File: src/rtl/serial_readout_mux_pkg.sv
`default_nettype none
// +----------------------------------------------------------------------+
// | serial_readout_pkg                                                   |
// | Shared types and helpers for serial_readout_mux: frame state enum,  |
// | default sizes, width helpers and the next-enabled-channel search.    |
// | Rev 1.0 - initial release                                            |
// +----------------------------------------------------------------------+
package serial_readout_pkg;

  // Frame sequencer states
  typedef enum logic [1:0] {
    IDLE = 2'd0,
    HDR  = 2'd1,
    CH   = 2'd2,
    TRL  = 2'd3
  } readout_state_t;

  localparam int DEF_N_CH     = 8;
  localparam int DEF_CH_BITS  = 7;
  localparam int DEF_HDR_BITS = 4;
  localparam int DEF_TRL_BITS = 6;

  // Upper bound on channel count supported by the generic search function
  localparam int MAX_CH   = 64;
  localparam int CH_IDX_W = 6;

  typedef struct packed {
    logic                none;
    logic [CH_IDX_W-1:0] idx;
  } ch_sel_t;

  function automatic int max3(input int a, input int b, input int c);
    int m;
    m = a;
    if (b > m) m = b;
    if (c > m) m = c;
    return m;
  endfunction

  // Index width that never collapses to zero bits
  function automatic int idx_width(input int n);
    return (n > 1) ? $clog2(n) : 1;
  endfunction

  // Lowest set bit of mask at or above index 'from'; none=1 if there is none
  function automatic ch_sel_t next_enabled_ch(input logic [MAX_CH-1:0] mask,
                                              input int               from);
    ch_sel_t r;
    r.none = 1'b1;
    r.idx  = '0;
    for (int i = MAX_CH - 1; i >= 0; i--) begin
      if (mask[i] && (i >= from)) begin
        r.none = 1'b0;
        r.idx  = CH_IDX_W'(i);
      end
    end
    return r;
  endfunction

endpackage
`default_nettype wire

File: src/rtl/serial_readout_mux_if.sv
`default_nettype none
// +----------------------------------------------------------------------+
// | serial_readout_mux_if                                                |
// | Bundle of the readout mux request, per-channel data/shift and frame  |
// | status signals. master = frame requester/serializers, slave = mux.   |
// | Rev 1.0 - initial release                                            |
// +----------------------------------------------------------------------+
interface serial_readout_mux_if #(
  parameter int N_CH = serial_readout_pkg::DEF_N_CH
);
  localparam int CUR_W = serial_readout_pkg::idx_width(N_CH);

  logic             start;
  logic [N_CH-1:0]  ch_mask;
  logic [N_CH-1:0]  raw_serial_out;
  logic             wr_serial_out;
  logic             serial_out;
  logic [N_CH-1:0]  ch_shift;
  logic [CUR_W-1:0] cur_ch;
  logic             busy;
  logic             frame_done;

  modport master (
    output start, ch_mask, raw_serial_out, wr_serial_out,
    input  serial_out, ch_shift, cur_ch, busy, frame_done
  );

  modport slave (
    input  start, ch_mask, raw_serial_out, wr_serial_out,
    output serial_out, ch_shift, cur_ch, busy, frame_done
  );
endinterface
`default_nettype wire

File: src/rtl/serial_readout_mux_ch_priority_enc.sv
`default_nettype none
// +----------------------------------------------------------------------+
// | ch_priority_enc                                                      |
// | Finds the next enabled channel: lowest set mask bit when 'first' is  |
// | high, otherwise the lowest set bit strictly above cur_ch.            |
// | Rev 1.0 - initial release                                            |
// +----------------------------------------------------------------------+
module ch_priority_enc
  import serial_readout_pkg::*;
#(
  parameter int N_CH = DEF_N_CH,
  localparam int CUR_W = idx_width(N_CH)
) (
  input  logic [N_CH-1:0]  mask,
  input  logic [CUR_W-1:0] cur_ch,
  input  logic             first,
  output logic [CUR_W-1:0] next_ch,
  output logic             none
);

  ch_sel_t w_sel;
  int      w_from;

  // Search start point and result decode
  always_comb begin
    w_from  = first ? 0 : (int'(cur_ch) + 1);
    w_sel   = next_enabled_ch(MAX_CH'(mask), w_from);
    none    = w_sel.none || (int'(w_sel.idx) >= N_CH);
    next_ch = CUR_W'(w_sel.idx);
  end

endmodule
`default_nettype wire

File: src/rtl/serial_readout_mux.sv
`default_nettype none
// +----------------------------------------------------------------------+
// | serial_readout_mux                                                   |
// | Self-sequencing frame readout: header from the W/R path, each        |
// | enabled channel's serial data, then trailer from the W/R path.       |
// | Optional: SERIAL_READOUT_PARITY_EN appends an even-parity bit to     |
// | every channel slot.                                                  |
// | Rev 1.0 - initial release                                            |
// +----------------------------------------------------------------------+
module serial_readout_mux
  import serial_readout_pkg::*;
#(
  parameter int N_CH     = DEF_N_CH,
  parameter int CH_BITS  = DEF_CH_BITS,
  parameter int HDR_BITS = DEF_HDR_BITS,
  parameter int TRL_BITS = DEF_TRL_BITS
) (
  input  logic                 sclk,
  input  logic                 rst,
  serial_readout_mux_if.slave  bus
);

  localparam int CUR_W = idx_width(N_CH);
  localparam int CNT_W = idx_width(max3(CH_BITS + 1, HDR_BITS, TRL_BITS));

`ifdef SERIAL_READOUT_PARITY_EN
  localparam int SLOT_BITS = CH_BITS + 1;
  localparam logic [CNT_W-1:0] PAR_CNT = CNT_W'(CH_BITS);
`else
  localparam int SLOT_BITS = CH_BITS;
`endif

  localparam logic [CNT_W-1:0] HDR_LAST  = CNT_W'(HDR_BITS - 1);
  localparam logic [CNT_W-1:0] SLOT_LAST = CNT_W'(SLOT_BITS - 1);
  localparam logic [CNT_W-1:0] TRL_LAST  = CNT_W'(TRL_BITS - 1);

  readout_state_t   state_q, state_d;
  logic [CNT_W-1:0] bit_cnt_q, bit_cnt_d;
  logic [N_CH-1:0]  mask_q, mask_d;
  logic [CUR_W-1:0] cur_ch_q, cur_ch_d;
  logic             serial_out_q, serial_out_d;
  logic             busy_q, busy_d;
  logic             frame_done_q, frame_done_d;
`ifdef SERIAL_READOUT_PARITY_EN
  logic             parity_q, parity_d;
`endif

  logic [N_CH-1:0]  w_enc_mask;
  logic [CUR_W-1:0] w_enc_next;
  logic             w_enc_none;
  logic [N_CH-1:0]  w_ch_shift;

  // In IDLE the incoming mask is searched so a header-less frame can jump
  // straight to its first channel; afterwards only the captured mask counts.
  assign w_enc_mask = (state_q == IDLE) ? bus.ch_mask : mask_q;

  ch_priority_enc #(.N_CH(N_CH)) u_enc (
    .mask    (w_enc_mask),
    .cur_ch  (cur_ch_q),
    .first   (state_q != CH),
    .next_ch (w_enc_next),
    .none    (w_enc_none)
  );

  // Frame sequencing, source selection and counters
  always_comb begin
    state_d      = state_q;
    bit_cnt_d    = bit_cnt_q + CNT_W'(1);
    mask_d       = mask_q;
    cur_ch_d     = cur_ch_q;
    serial_out_d = 1'b0;
    frame_done_d = 1'b0;
`ifdef SERIAL_READOUT_PARITY_EN
    parity_d     = parity_q;
`endif
    unique case (state_q)
      IDLE: begin
        bit_cnt_d = '0;
        cur_ch_d  = '0;
`ifdef SERIAL_READOUT_PARITY_EN
        parity_d  = 1'b0;
`endif
        if (bus.start) begin
          mask_d = bus.ch_mask;
          if (HDR_BITS > 0) begin
            state_d = HDR;
          end else if (w_enc_none) begin
            state_d = TRL;
          end else begin
            state_d  = CH;
            cur_ch_d = w_enc_next;
          end
        end
      end
      HDR: begin
        serial_out_d = bus.wr_serial_out;
        if (bit_cnt_q == HDR_LAST) begin
          bit_cnt_d = '0;
          if (w_enc_none) begin
            state_d = TRL;
          end else begin
            state_d  = CH;
            cur_ch_d = w_enc_next;
          end
        end
      end
      CH: begin
`ifdef SERIAL_READOUT_PARITY_EN
        if (bit_cnt_q == PAR_CNT) begin
          serial_out_d = parity_q;
        end else begin
          serial_out_d = bus.raw_serial_out[cur_ch_q];
          parity_d     = parity_q ^ bus.raw_serial_out[cur_ch_q];
        end
`else
        serial_out_d = bus.raw_serial_out[cur_ch_q];
`endif
        if (bit_cnt_q == SLOT_LAST) begin
          bit_cnt_d = '0;
`ifdef SERIAL_READOUT_PARITY_EN
          parity_d  = 1'b0;
`endif
          if (w_enc_none) begin
            state_d  = TRL;
            cur_ch_d = '0;
          end else begin
            cur_ch_d = w_enc_next;
          end
        end
      end
      TRL: begin
        serial_out_d = bus.wr_serial_out;
        if (bit_cnt_q == TRL_LAST) begin
          bit_cnt_d    = '0;
          state_d      = IDLE;
          frame_done_d = 1'b1;
        end
      end
      default: state_d = IDLE;
    endcase
    busy_d = (state_d != IDLE);
  end

  // Shift strobe for the channel sampled this cycle (never in a parity cycle)
  always_comb begin
    w_ch_shift = '0;
    if (state_q == CH) begin
`ifdef SERIAL_READOUT_PARITY_EN
      if (bit_cnt_q != PAR_CNT) w_ch_shift[cur_ch_q] = 1'b1;
`else
      w_ch_shift[cur_ch_q] = 1'b1;
`endif
    end
  end

  // State and registered outputs; reset aborts a frame without frame_done
  always_ff @(posedge sclk or posedge rst) begin
    if (rst) begin
      state_q      <= IDLE;
      bit_cnt_q    <= '0;
      mask_q       <= '0;
      cur_ch_q     <= '0;
      serial_out_q <= 1'b0;
      busy_q       <= 1'b0;
      frame_done_q <= 1'b0;
`ifdef SERIAL_READOUT_PARITY_EN
      parity_q     <= 1'b0;
`endif
    end else begin
      state_q      <= state_d;
      bit_cnt_q    <= bit_cnt_d;
      mask_q       <= mask_d;
      cur_ch_q     <= cur_ch_d;
      serial_out_q <= serial_out_d;
      busy_q       <= busy_d;
      frame_done_q <= frame_done_d;
`ifdef SERIAL_READOUT_PARITY_EN
      parity_q     <= parity_d;
`endif
    end
  end

  assign bus.serial_out = serial_out_q;
  assign bus.ch_shift   = w_ch_shift;
  assign bus.cur_ch     = cur_ch_q;
  assign bus.busy       = busy_q;
  assign bus.frame_done = frame_done_q;

endmodule
`default_nettype wire
File: src/flat_wrapper.sv
// flat-port wrapper written by rule: the top's interface ports become plain ports
module serial_readout_mux_flat import serial_readout_pkg::*;
#(
  parameter int N_CH     = DEF_N_CH,
  parameter int CH_BITS  = DEF_CH_BITS,
  parameter int HDR_BITS = DEF_HDR_BITS,
  parameter int TRL_BITS = DEF_TRL_BITS
)
  (sclk, rst, bus_start, bus_ch_mask, bus_raw_serial_out, bus_wr_serial_out, bus_serial_out, bus_ch_shift, bus_cur_ch, bus_busy, bus_frame_done);
  serial_readout_mux_if #(.N_CH(N_CH)) bus_i ();
  input  logic sclk;
  input  logic rst;
  input wire logic [$bits(bus_i.start)-1:0] bus_start;
  input wire logic [$bits(bus_i.ch_mask)-1:0] bus_ch_mask;
  input wire logic [$bits(bus_i.raw_serial_out)-1:0] bus_raw_serial_out;
  input wire logic [$bits(bus_i.wr_serial_out)-1:0] bus_wr_serial_out;
  output wire logic [$bits(bus_i.serial_out)-1:0] bus_serial_out;
  output wire logic [$bits(bus_i.ch_shift)-1:0] bus_ch_shift;
  output wire logic [$bits(bus_i.cur_ch)-1:0] bus_cur_ch;
  output wire logic [$bits(bus_i.busy)-1:0] bus_busy;
  output wire logic [$bits(bus_i.frame_done)-1:0] bus_frame_done;
  assign bus_i.start = bus_start;
  assign bus_i.ch_mask = bus_ch_mask;
  assign bus_i.raw_serial_out = bus_raw_serial_out;
  assign bus_i.wr_serial_out = bus_wr_serial_out;
  assign bus_serial_out = bus_i.serial_out;
  assign bus_ch_shift = bus_i.ch_shift;
  assign bus_cur_ch = bus_i.cur_ch;
  assign bus_busy = bus_i.busy;
  assign bus_frame_done = bus_i.frame_done;
  serial_readout_mux #(.N_CH(N_CH), .CH_BITS(CH_BITS), .HDR_BITS(HDR_BITS), .TRL_BITS(TRL_BITS)) u_core (.sclk(sclk), .rst(rst), .bus(bus_i));
endmodule
File: config.mk
export PLATFORM = asap7
export DESIGN_NAME = serial_readout_mux_flat
export DESIGN_NICKNAME = d
export VERILOG_FILES = /design/src/rtl/serial_readout_mux_pkg.sv /design/src/rtl/serial_readout_mux_if.sv /design/src/rtl/serial_readout_mux_ch_priority_enc.sv /design/src/rtl/serial_readout_mux.sv /design/src/flat_wrapper.sv
export SDC_FILE = /design/constraint.sdc
export NUM_CORES = 1
export LEC_CHECK = 0
export ABC_AREA = 1
export BUFFER_PORTS_ARGS = -buffer_cell BUFx2_ASAP7_75t_R
export CAP_MARGIN = 10
export CELL_PAD_IN_SITES_DETAIL_PLACEMENT = 1
export CELL_PAD_IN_SITES_GLOBAL_PLACEMENT = 1
export CORE_UTILIZATION = 40
export CORNER = BC
export CTS_BUF_LIST = BUFx8_ASAP7_75t_R BUFx16f_ASAP7_75t_R
export CTS_CLUSTER_SIZE = 14
export DETAILED_ROUTE_END_ITERATION = 12
export GPL_TIMING_DRIVEN = 0
export PLACE_DENSITY_LB_ADDON = 0.1
export SLEW_MARGIN = 10
export SYNTH_ARGS = -nofsm -noshare
export SYNTH_HDL_FRONTEND = slang
export SYNTH_HIERARCHICAL = 1
export SYNTH_MINIMUM_KEEP_SIZE = 0
export SYNTH_SLANG_ARGS = --single-unit
File: constraint.sdc
# times in ps, capacitances in fF
create_clock -name sclk -period 260 [get_ports sclk]
set_input_delay 39 -clock sclk [delete_from_list [all_inputs] [get_ports sclk]]
set_output_delay 39 -clock sclk [all_outputs]
set_load 1 [all_outputs]
==> impl_metrics.toml, run 1 <==
[layout]
fin_nets = 288
fillers = 448
utilization_pct = 53.2
fin_cells = 323
syn_to_final_growth_pct = 27.6
postLayoutCellArea_um2 = 31.0
drive_above_1_share_pct = 40.4
antenna_cells = 0

[synthesis]
synth_ff_type = "DFFASRHQNx1"
yosys.area.top_type = "DFFASRHQNx1"
ys_ff_latch = 19
ys_top_cells_by_area = "DFFASRHQNx1, NAND2x1, NOR2x1"
yosys_warnings = 34
syn-cell-area_um2 = 24.3
synth_top_area_share_pct = 29.6
async_flop_share_pct = 100
synthTopCellsByCount = "NAND2x1, NOR2x1, INVx1"
synthCells = 198
synthXorXnorAreaFrac_pct = 1.32
yosys.cell_count.top_type = "NAND2x1"
synthAdderAreaFrac_pct = 0
synth_cell_types = 27
synth_comb_area_leader = "simple AND/OR/NAND/NOR gates"
synth-simple-area-share_pct = 39.1
syn_avg_cell_area_um2 = 0.123
synth-compound-area-share_pct = 18.4
synth-seq-area-share_pct = 29.6

[floorplan]
die-area_um2 = 96.0
die_w_um = 9.80
num_rows = 28
die_y_um = 9.80
pin_count = 34
core_area_um2 = 58.4
initial_utilization_pct = 41.7

[placement]
post-place-ws_ps = -12.9
portBuffers = 33
post-place-cells = 305
gp_congestion = 0.529
dp_hpwl_um = 353
placed_area_um2 = 29.4

[timing]
max_freq_mhz = 3980
finalHoldViolations = 0
worst_clock_skew_ps = 1.43
holdWs_ps = 18.7
setup_ws_ps = 8.93
fin_tns_setup_ps = 0
drv_slew = 0
tightest_slew_ps = 115
final.min_clock_period_ps = 251
setup_viol = 0
final.period_utilization_pct = 96.6
maxSlewHeadroom_pct = 63.9

[setup_path]
cpMaxStageDelayCell = "DFFASRHQNx1"
cp.required_ps = 281
rr_worst_depth = 13
crit_path_max_fanout = 18
crit_buf_inv = 3
crit_family = "simple AND/OR/NAND/NOR gates"
critical_path_depth = 13
startpoint_type = "flip-flop"
cp_cell_sequence = "BUFx6f > AND2x6 > NOR2x2 > AO21x1 > INVx1 > AO21x1 > OA21x2 > NAND2x2 > NOR2x2 > INVx3 > AND4x2 > OAI21x1 > NAND2x1"
crit_arrival_ps = 272
max_stage_delay_ps = 42
cp-end-kind = "flip-flop"
crit_type = "reg2reg"

[route]
drt-total-wl_um = 451
routed_via_density = 5.54
detail-route-antenna-nets = 0
vias = 1791
drtPass1Iterations = 2
dr_wl_m4_um = 21
drtIter0Drc = 24
wl_per_cell_um = 1.40
drcViolationCount = 0
dr_wl_m3_um = 234
drt-m2-wl_um = 179

[cts]
cts_tree = "done"
cts_buffers = 3
path_clk_slew_ps = 12
htree_levels = 1
clock_sinks = 19
clk_path_buf_depth = 2
root_buffer = "BUFx8"
insertion_delay_ps = 34

[status]
status = "completed"

[grt]
grt_max_degree = 20
grt_pass1_wl_um = 752
grt_pass1_vias = 1743
overflow = 0
grt_usage_pct = 5.95

[power_and_ir_drop]
switching_share_pct = 24.4
power.leakage_nw = 22.8
power_switching_mw = 0.0476
total_power_mw = 0.195
vdd_drop_max_v = 0.00207
p_seq_share_pct = 45.1
intPower_mw = 0.148
p_per_area_mw_per_mm2 = 6290
p_clk_share_pct = 47.1
share_comb_of_total_power_pct = 7.8

[min_path]
hold_path.class = "in2reg"
hold-path-cell-count = 3

[flow_run]
cap_violations = 0
path summary, 6_finish.rpt:
path / startpoint / end / slack, ps
max in group asynchronous: rst / u_core/bus.cur_ch[0] / 210
hold / removal: bus_wr_serial_out / u_core/bus.serial_out / 19
min in group asynchronous: rst / u_core/mask_q[4] / 31
hold reg to reg: u_core/mask_q[1] / u_core/mask_q[1] / 50
setup reg to reg: u_core/state_q[0] / u_core/bus.cur_ch[2] / 9
setup / recovery: u_core/state_q[0] / u_core/bus.cur_ch[2] / 9
cells by family after synthesis:
family,count (synthesis)
compound gates,42
xor+xnor,2
buf+inv,40
flops,19
other cells,1
simple gates,94
what timing repair did:
action                     CTS  global route
setup endpoints to repair    5             5
cloned                       0             0
resized for setup            1             3
hold buffers                 0             0
pin swaps                    1             7
setup buffers                5            11
cell type report:
type | instances | area, um^2 | area share, %
multi-input cells | 138 | 14.5 | 46.8
flip-flops and latches | 19 | 7.20 | 23.2
repair buffers | 49 | 3.81 | 12.3
well taps | 56 | 1.63 | 5.26
inverters | 30 | 1.55 | 4.98
plain buffers | 8 | 0.933 | 3.01
tie cells | 19 | 0.831 | 2.68
clock buffers | 3 | 0.525 | 1.69
clock inverters | 1 | 0.0437 | 0.141
tightest hold or removal path: stages:
cell and delay [ps]:
BUFx2 11, NAND2x1 8, NAND2x1 6
sequential cells by signal, indices dropped and copies added, names as in the netlist:
| signal | flops |
|---|---|
| u_core/bit_cnt_q | 3 |
| u_core/bus.busy | 1 |
| u_core/state_q | 2 |
| u_core/bus.cur_ch | 3 |
| u_core/mask_q | 8 |
| u_core/bus.serial_out | 1 |
| u_core/bus.frame_done | 1 |
power groups by stage:
stage               sequential (mW)  clock, mW  combinational (mW)
CTS                          0.0881     0.0932              0.0154
floorplan                    0.0900          0             0.00707
global route                 0.0881     0.0961              0.0164
detailed placement           0.0901          0              0.0154
global placement             0.0901          0              0.0153
finish                       0.0881     0.0919              0.0153
per-layer routing:
metal	global-route usage [%]	vias to the layer above	share of wire, %
M1	-	738	-
M2	13.2	966	40
M3	12.2	63	52
M4	1.42	24	4.7
M5	2.05	0	3.3
M6	0	0	0
M7	0	-	0
placed cells by master (no fill, tap or decap), types with 3 or more instances in the layout:
master and instances:
OAI21x1 14, NAND2x1 29, BUFx8 3, AOI21x1 8, BUFx3 17, BUFx2 37
AND2x2 5, OA21x2 11, OR2x2 6, INVx2 7, INVx1 20, NAND3x1 7
AO21x1 9, AND3x1 9, DFFASRHQNx1 19, INVx3 3, NOR2x1 21, TIEHIx1 19
NOR2x2 5, NAND2x2 4
Power figures use the tool's default switching activity.
==> run 2: changes to the inputs <==
Settings changed: CORE_UTILIZATION 40 to 30, GPL_TIMING_DRIVEN 0 to not set.
==> impl_metrics.toml, run 2 (synthesis results as in run 1) <==
[grt]
grt_max_degree = 20
grt_usage_pct = 5.01
grt_pass1_wl_um = 784
overflow = 0
grt_pass1_vias = 1727

[power_and_ir_drop]
p_clk_share_pct = 48.0
power_switching_mw = 0.0510
switching_share_pct = 25.6
power.leakage_nw = 20.0
intPower_mw = 0.148
p_seq_share_pct = 44.2
p_per_area_mw_per_mm2 = 6690
vdd_drop_max_v = 0.00220
total_power_mw = 0.199
share_comb_of_total_power_pct = 7.8

[status]
status = "completed"

[setup_path]
crit_type = "reg2reg"
cp.required_ps = 281
cp-end-kind = "flip-flop"
crit_arrival_ps = 271
crit_path_max_fanout = 14
startpoint_type = "flip-flop"

[timing]
setup_viol = 0
finalHoldViolations = 0
final.period_utilization_pct = 96.4
max_freq_mhz = 3990
drv_slew = 0
tightest_slew_ps = 122
worst_clock_skew_ps = 1.77
final.min_clock_period_ps = 251
maxSlewHeadroom_pct = 61.8
fin_tns_setup_ps = 0
setup_ws_ps = 9.36

[cts]
path_clk_slew_ps = 13
cts_tree = "done"
clk_path_buf_depth = 2
insertion_delay_ps = 35
cts_buffers = 3
root_buffer = "BUFx8"
htree_levels = 1
clock_sinks = 19

[placement]
portBuffers = 33
gp_congestion = 0.552
post-place-cells = 313
post-place-ws_ps = 0.148
dp_hpwl_um = 391

[layout]
syn_to_final_growth_pct = 22.3
regMostFlops = "u_core/mask_q"
drive_above_1_share_pct = 36.8
final_cell_mix = "BUFx2, NAND2x1, NOR2x1"
fin_cells = 319
antenna_cells = 0
final_common_cell = "BUFx2"
largest_reg_flops = 8
fin_nets = 274
utilization_pct = 37.2

[min_path]
hold_path.class = "in2reg"

[route]
routed_via_density = 5.34
detail-route-antenna-nets = 0
drtPass1Iterations = 2
wl_per_cell_um = 1.51
drcViolationCount = 0
drt-total-wl_um = 481
vias = 1705
drtIter0Drc = 20

[floorplan]
initial_utilization_pct = 30.4
die_w_um = 11.0
pin_count = 34
core_area_um2 = 79.9
num_rows = 33
die_y_um = 11.0
die-area_um2 = 121

[flow_run]
cap_violations = 0
-- run 2: cell count changes in the layout (fill, tap and decap cells not counted) --
cell	before	now
AND2x4	1	2
BUFx6f	2	0
INVx1	20	19
BUFx3	17	10
NOR2x1	21	23
BUFx2	37	33
BUFx12f	1	0
NOR2x2	5	3
AND2x6	1	0
INVx2	7	8
-- run 2: repair_timing --
item                       in CTS  in global routing
hold buffers                    0                  0
setup endpoints to repair       3                  3
setup buffers                   0                  2
pin swaps                       0                  1
resized for setup               1                  0
-- run 2: final cells by class --
class                   count  area (um^2)
clock buffers               3        0.525
clock inverters             1       0.0583
fillers                   526         50.1
inverters                  30         1.55
multi-input cells         138         14.4
flip-flops and latches     19         7.20
well taps                  66         1.92
tie cells                  19        0.831
repair buffers             43         3.28
-- run 2: worst max-delay path, stage by stage, from the launching register on --
cell and delay, ps:
DFFASRHQNx1 49, AND2x4 26, BUFx3 23, AO21x1 16
AND2x2 19, NOR2x2 12, NAND2x2 12, NOR2x2 13
INVx3 11, AND4x2 32, OAI21x1 9, NAND2x1 9
-- run 2: final timing paths --
check	start	to	slack (ps)	cells after the start
min	bus_ch_mask[3]	u_core/mask_q[3]	19	2
max	u_core/state_q[1]	u_core/bus.cur_ch[2]	9	11
max reg2reg	u_core/state_q[1]	u_core/bus.cur_ch[2]	9	11
min in group asynchronous	rst	u_core/mask_q[3]	32	2
max in group asynchronous	rst	u_core/bus.cur_ch[2]	207	2
min reg2reg	u_core/mask_q[7]	u_core/mask_q[7]	50	2
-- run 2: per-stage QoR --
stage,hold WS (ps),instance area (um^2)
global route,18.4,29.7
detailed placement,49.4,29.0
finish,19.0,29.7
CTS,18.8,29.6
floorplan,41.7,25.4
global placement,49.5,29.0
-- run 2: power by group through the flow --
stage | registers [mW] | logic (mW) | clock network (mW)
after floorplan | 0.0900 | 0.00707 | 0
after global placement | 0.0901 | 0.0157 | 0
after detailed placement | 0.0901 | 0.0157 | 0
after CTS | 0.0881 | 0.0157 | 0.0977
after global routing | 0.0880 | 0.0166 | 0.101
final | 0.0881 | 0.0155 | 0.0955
-- run 2: routing by layer --
metal  routed length [um]  GRT usage, %
M4                     19          1.39
M5                     15          1.65
M2                    217          11.2
M3                    228          10.1
M7                      0             0
M6                      0             0
==> run 3: changes to the inputs <==
Settings changed: PLACE_DENSITY set to 0.72, PLACE_DENSITY_LB_ADDON 0.1 to not set.
==> impl_metrics.toml, run 3 (synthesis results as in run 1) <==
[cts]
cts_tree = "done"
root_buffer = "BUFx8"
clk_path_buf_depth = 2
clock_sinks = 19
insertion_delay_ps = 35
path_clk_slew_ps = 12
cts_buffers = 3
htree_levels = 1

[timing]
setup_ws_ps = 9.67
setup_viol = 0
max_freq_mhz = 3990
final.period_utilization_pct = 96.3
finalHoldViolations = 0
worst_clock_skew_ps = 1.28
grt_setup_unrepaired = "no"
maxSlewHeadroom_pct = 62.2
tightest_slew_ps = 121
drv_slew = 0
final.min_clock_period_ps = 250

[grt]
grt_max_degree = 20
overflow = 0
grt_pass1_wl_um = 775
grt_pass1_vias = 1700
grt_usage_pct = 4.85

[placement]
portBuffers = 33
dp_hpwl_um = 374
post-place-cells = 313
post-place-ws_ps = 2.93
gp_congestion = 0.544
placed_area_um2 = 29.0

[setup_path]
cp-end-kind = "flip-flop"
crit_type = "reg2reg"
cp.required_ps = 281
crit_arrival_ps = 271
startpoint_type = "flip-flop"
crit_path_max_fanout = 16

[floorplan]
core_area_um2 = 79.9
die_w_um = 11.0
die-area_um2 = 121
die_y_um = 11.0
num_rows = 33
pin_count = 34
initial_utilization_pct = 30.4

[route]
routed_via_density = 5.27
drcViolationCount = 0
dr_wl_m3_um = 206
drtIter0Drc = 30
vias = 1691
wl_per_cell_um = 1.42
highest_layer = "M5"
drtPass1Iterations = 2
drt-m2-wl_um = 211
detail-route-antenna-nets = 0
dr_wl_m4_um = 27
drt-total-wl_um = 456

[power_and_ir_drop]
intPower_mw = 0.148
vdd_drop_max_v = 0.00242
share_comb_of_total_power_pct = 7.8
p_seq_share_pct = 44.5
power.leakage_nw = 20.3
p_per_area_mw_per_mm2 = 6610
p_clk_share_pct = 47.7
total_power_mw = 0.198
switching_share_pct = 25.3
power_switching_mw = 0.0500

[layout]
regMostFlops = "u_core/mask_q"
postLayoutCellArea_um2 = 29.9
utilization_pct = 37.5
fin_cells = 321
fin_nets = 276
antenna_cells = 0
multi_input_area_um2 = 14.4
drive_above_1_share_pct = 37.3
syn_to_final_growth_pct = 23.1
final_common_cell = "BUFx2"
seq_area_um2 = 7.20
largest_reg_flops = 8
fillers = 516
final_cell_mix = "BUFx2, NAND2x1, NOR2x1"

[min_path]
hold_path.class = "in2reg"

[status]
status = "completed"

[flow_run]
cap_violations = 0
## run 3: path summary, 6_finish.rpt
path / from / depth (start not counted) / slack, ps / end
setup / recovery: u_core/state_q[1] / 12 / 10 / u_core/bus.cur_ch[1]
hold / removal: bus_ch_mask[2] / 2 / 19 / u_core/mask_q[2]
setup reg to reg: u_core/state_q[1] / 12 / 10 / u_core/bus.cur_ch[1]
hold reg to reg: u_core/mask_q[3] / 2 / 50 / u_core/mask_q[3]
max in group asynchronous: rst / 2 / 208 / u_core/bus.cur_ch[2]
min in group asynchronous: rst / 2 / 32 / u_core/mask_q[0]
## run 3: per-layer routing
layer,vias to the layer above,track usage (%)
M2,916,11.7
M1,714,-
M7,-,0
M5,0,1.48
M3,49,9.12
M4,12,1.42
M6,0,0
## run 3: per-stage QoR
step           setup TNS (ps)  hold WS (ps)
5_1_grt                     0          18.5
3_3_place_gp                0          49.2
6_report                    0          19.3
3_5_place_dp                0          49.5
4_1_cts                     0          19.2
2_1_floorplan           -1.93          41.7
## run 3: cell type report
| class | instances | share of cell area [%] |
|---|---|---|
| sequential | 19 | 24.1 |
| tap | 66 | 6.43 |
| multi-input combinational | 138 | 48.1 |
| clock inverter | 1 | 0.195 |
| timing repair buffer | 45 | 11.5 |
| inverter | 30 | 5.16 |
| tie | 19 | 2.78 |
| clock buffer | 3 | 1.75 |
## run 3: repair_timing
item,in CTS,in global routing
resized for setup,0,2
endpoints found under the setup margin,0,3
setup buffers,0,4
hold buffers,0,0
## run 3: critical path, cell delays in order, from the launching register on
cell,delay (ps)
DFFASRHQNx1,50
AND2x6,29
BUFx3,17
NOR2x1,6
AO21x1,12
INVx1,8
OA21x2,23
NAND2x2,13
NOR2x2,12
INVx3,12
AND4x2,32
OAI21x1,9
NAND2x1,8
## run 3: power by group through the flow
stage	clock [mW]	combinational (mW)	sequential, mW
2_1_floorplan	0	0.00707	0.0900
3_3_place_gp	0	0.0155	0.0901
3_5_place_dp	0	0.0155	0.0901
4_1_cts	0.0956	0.0156	0.0881
5_1_grt	0.0988	0.0166	0.0881
6_report	0.0945	0.0155	0.0881
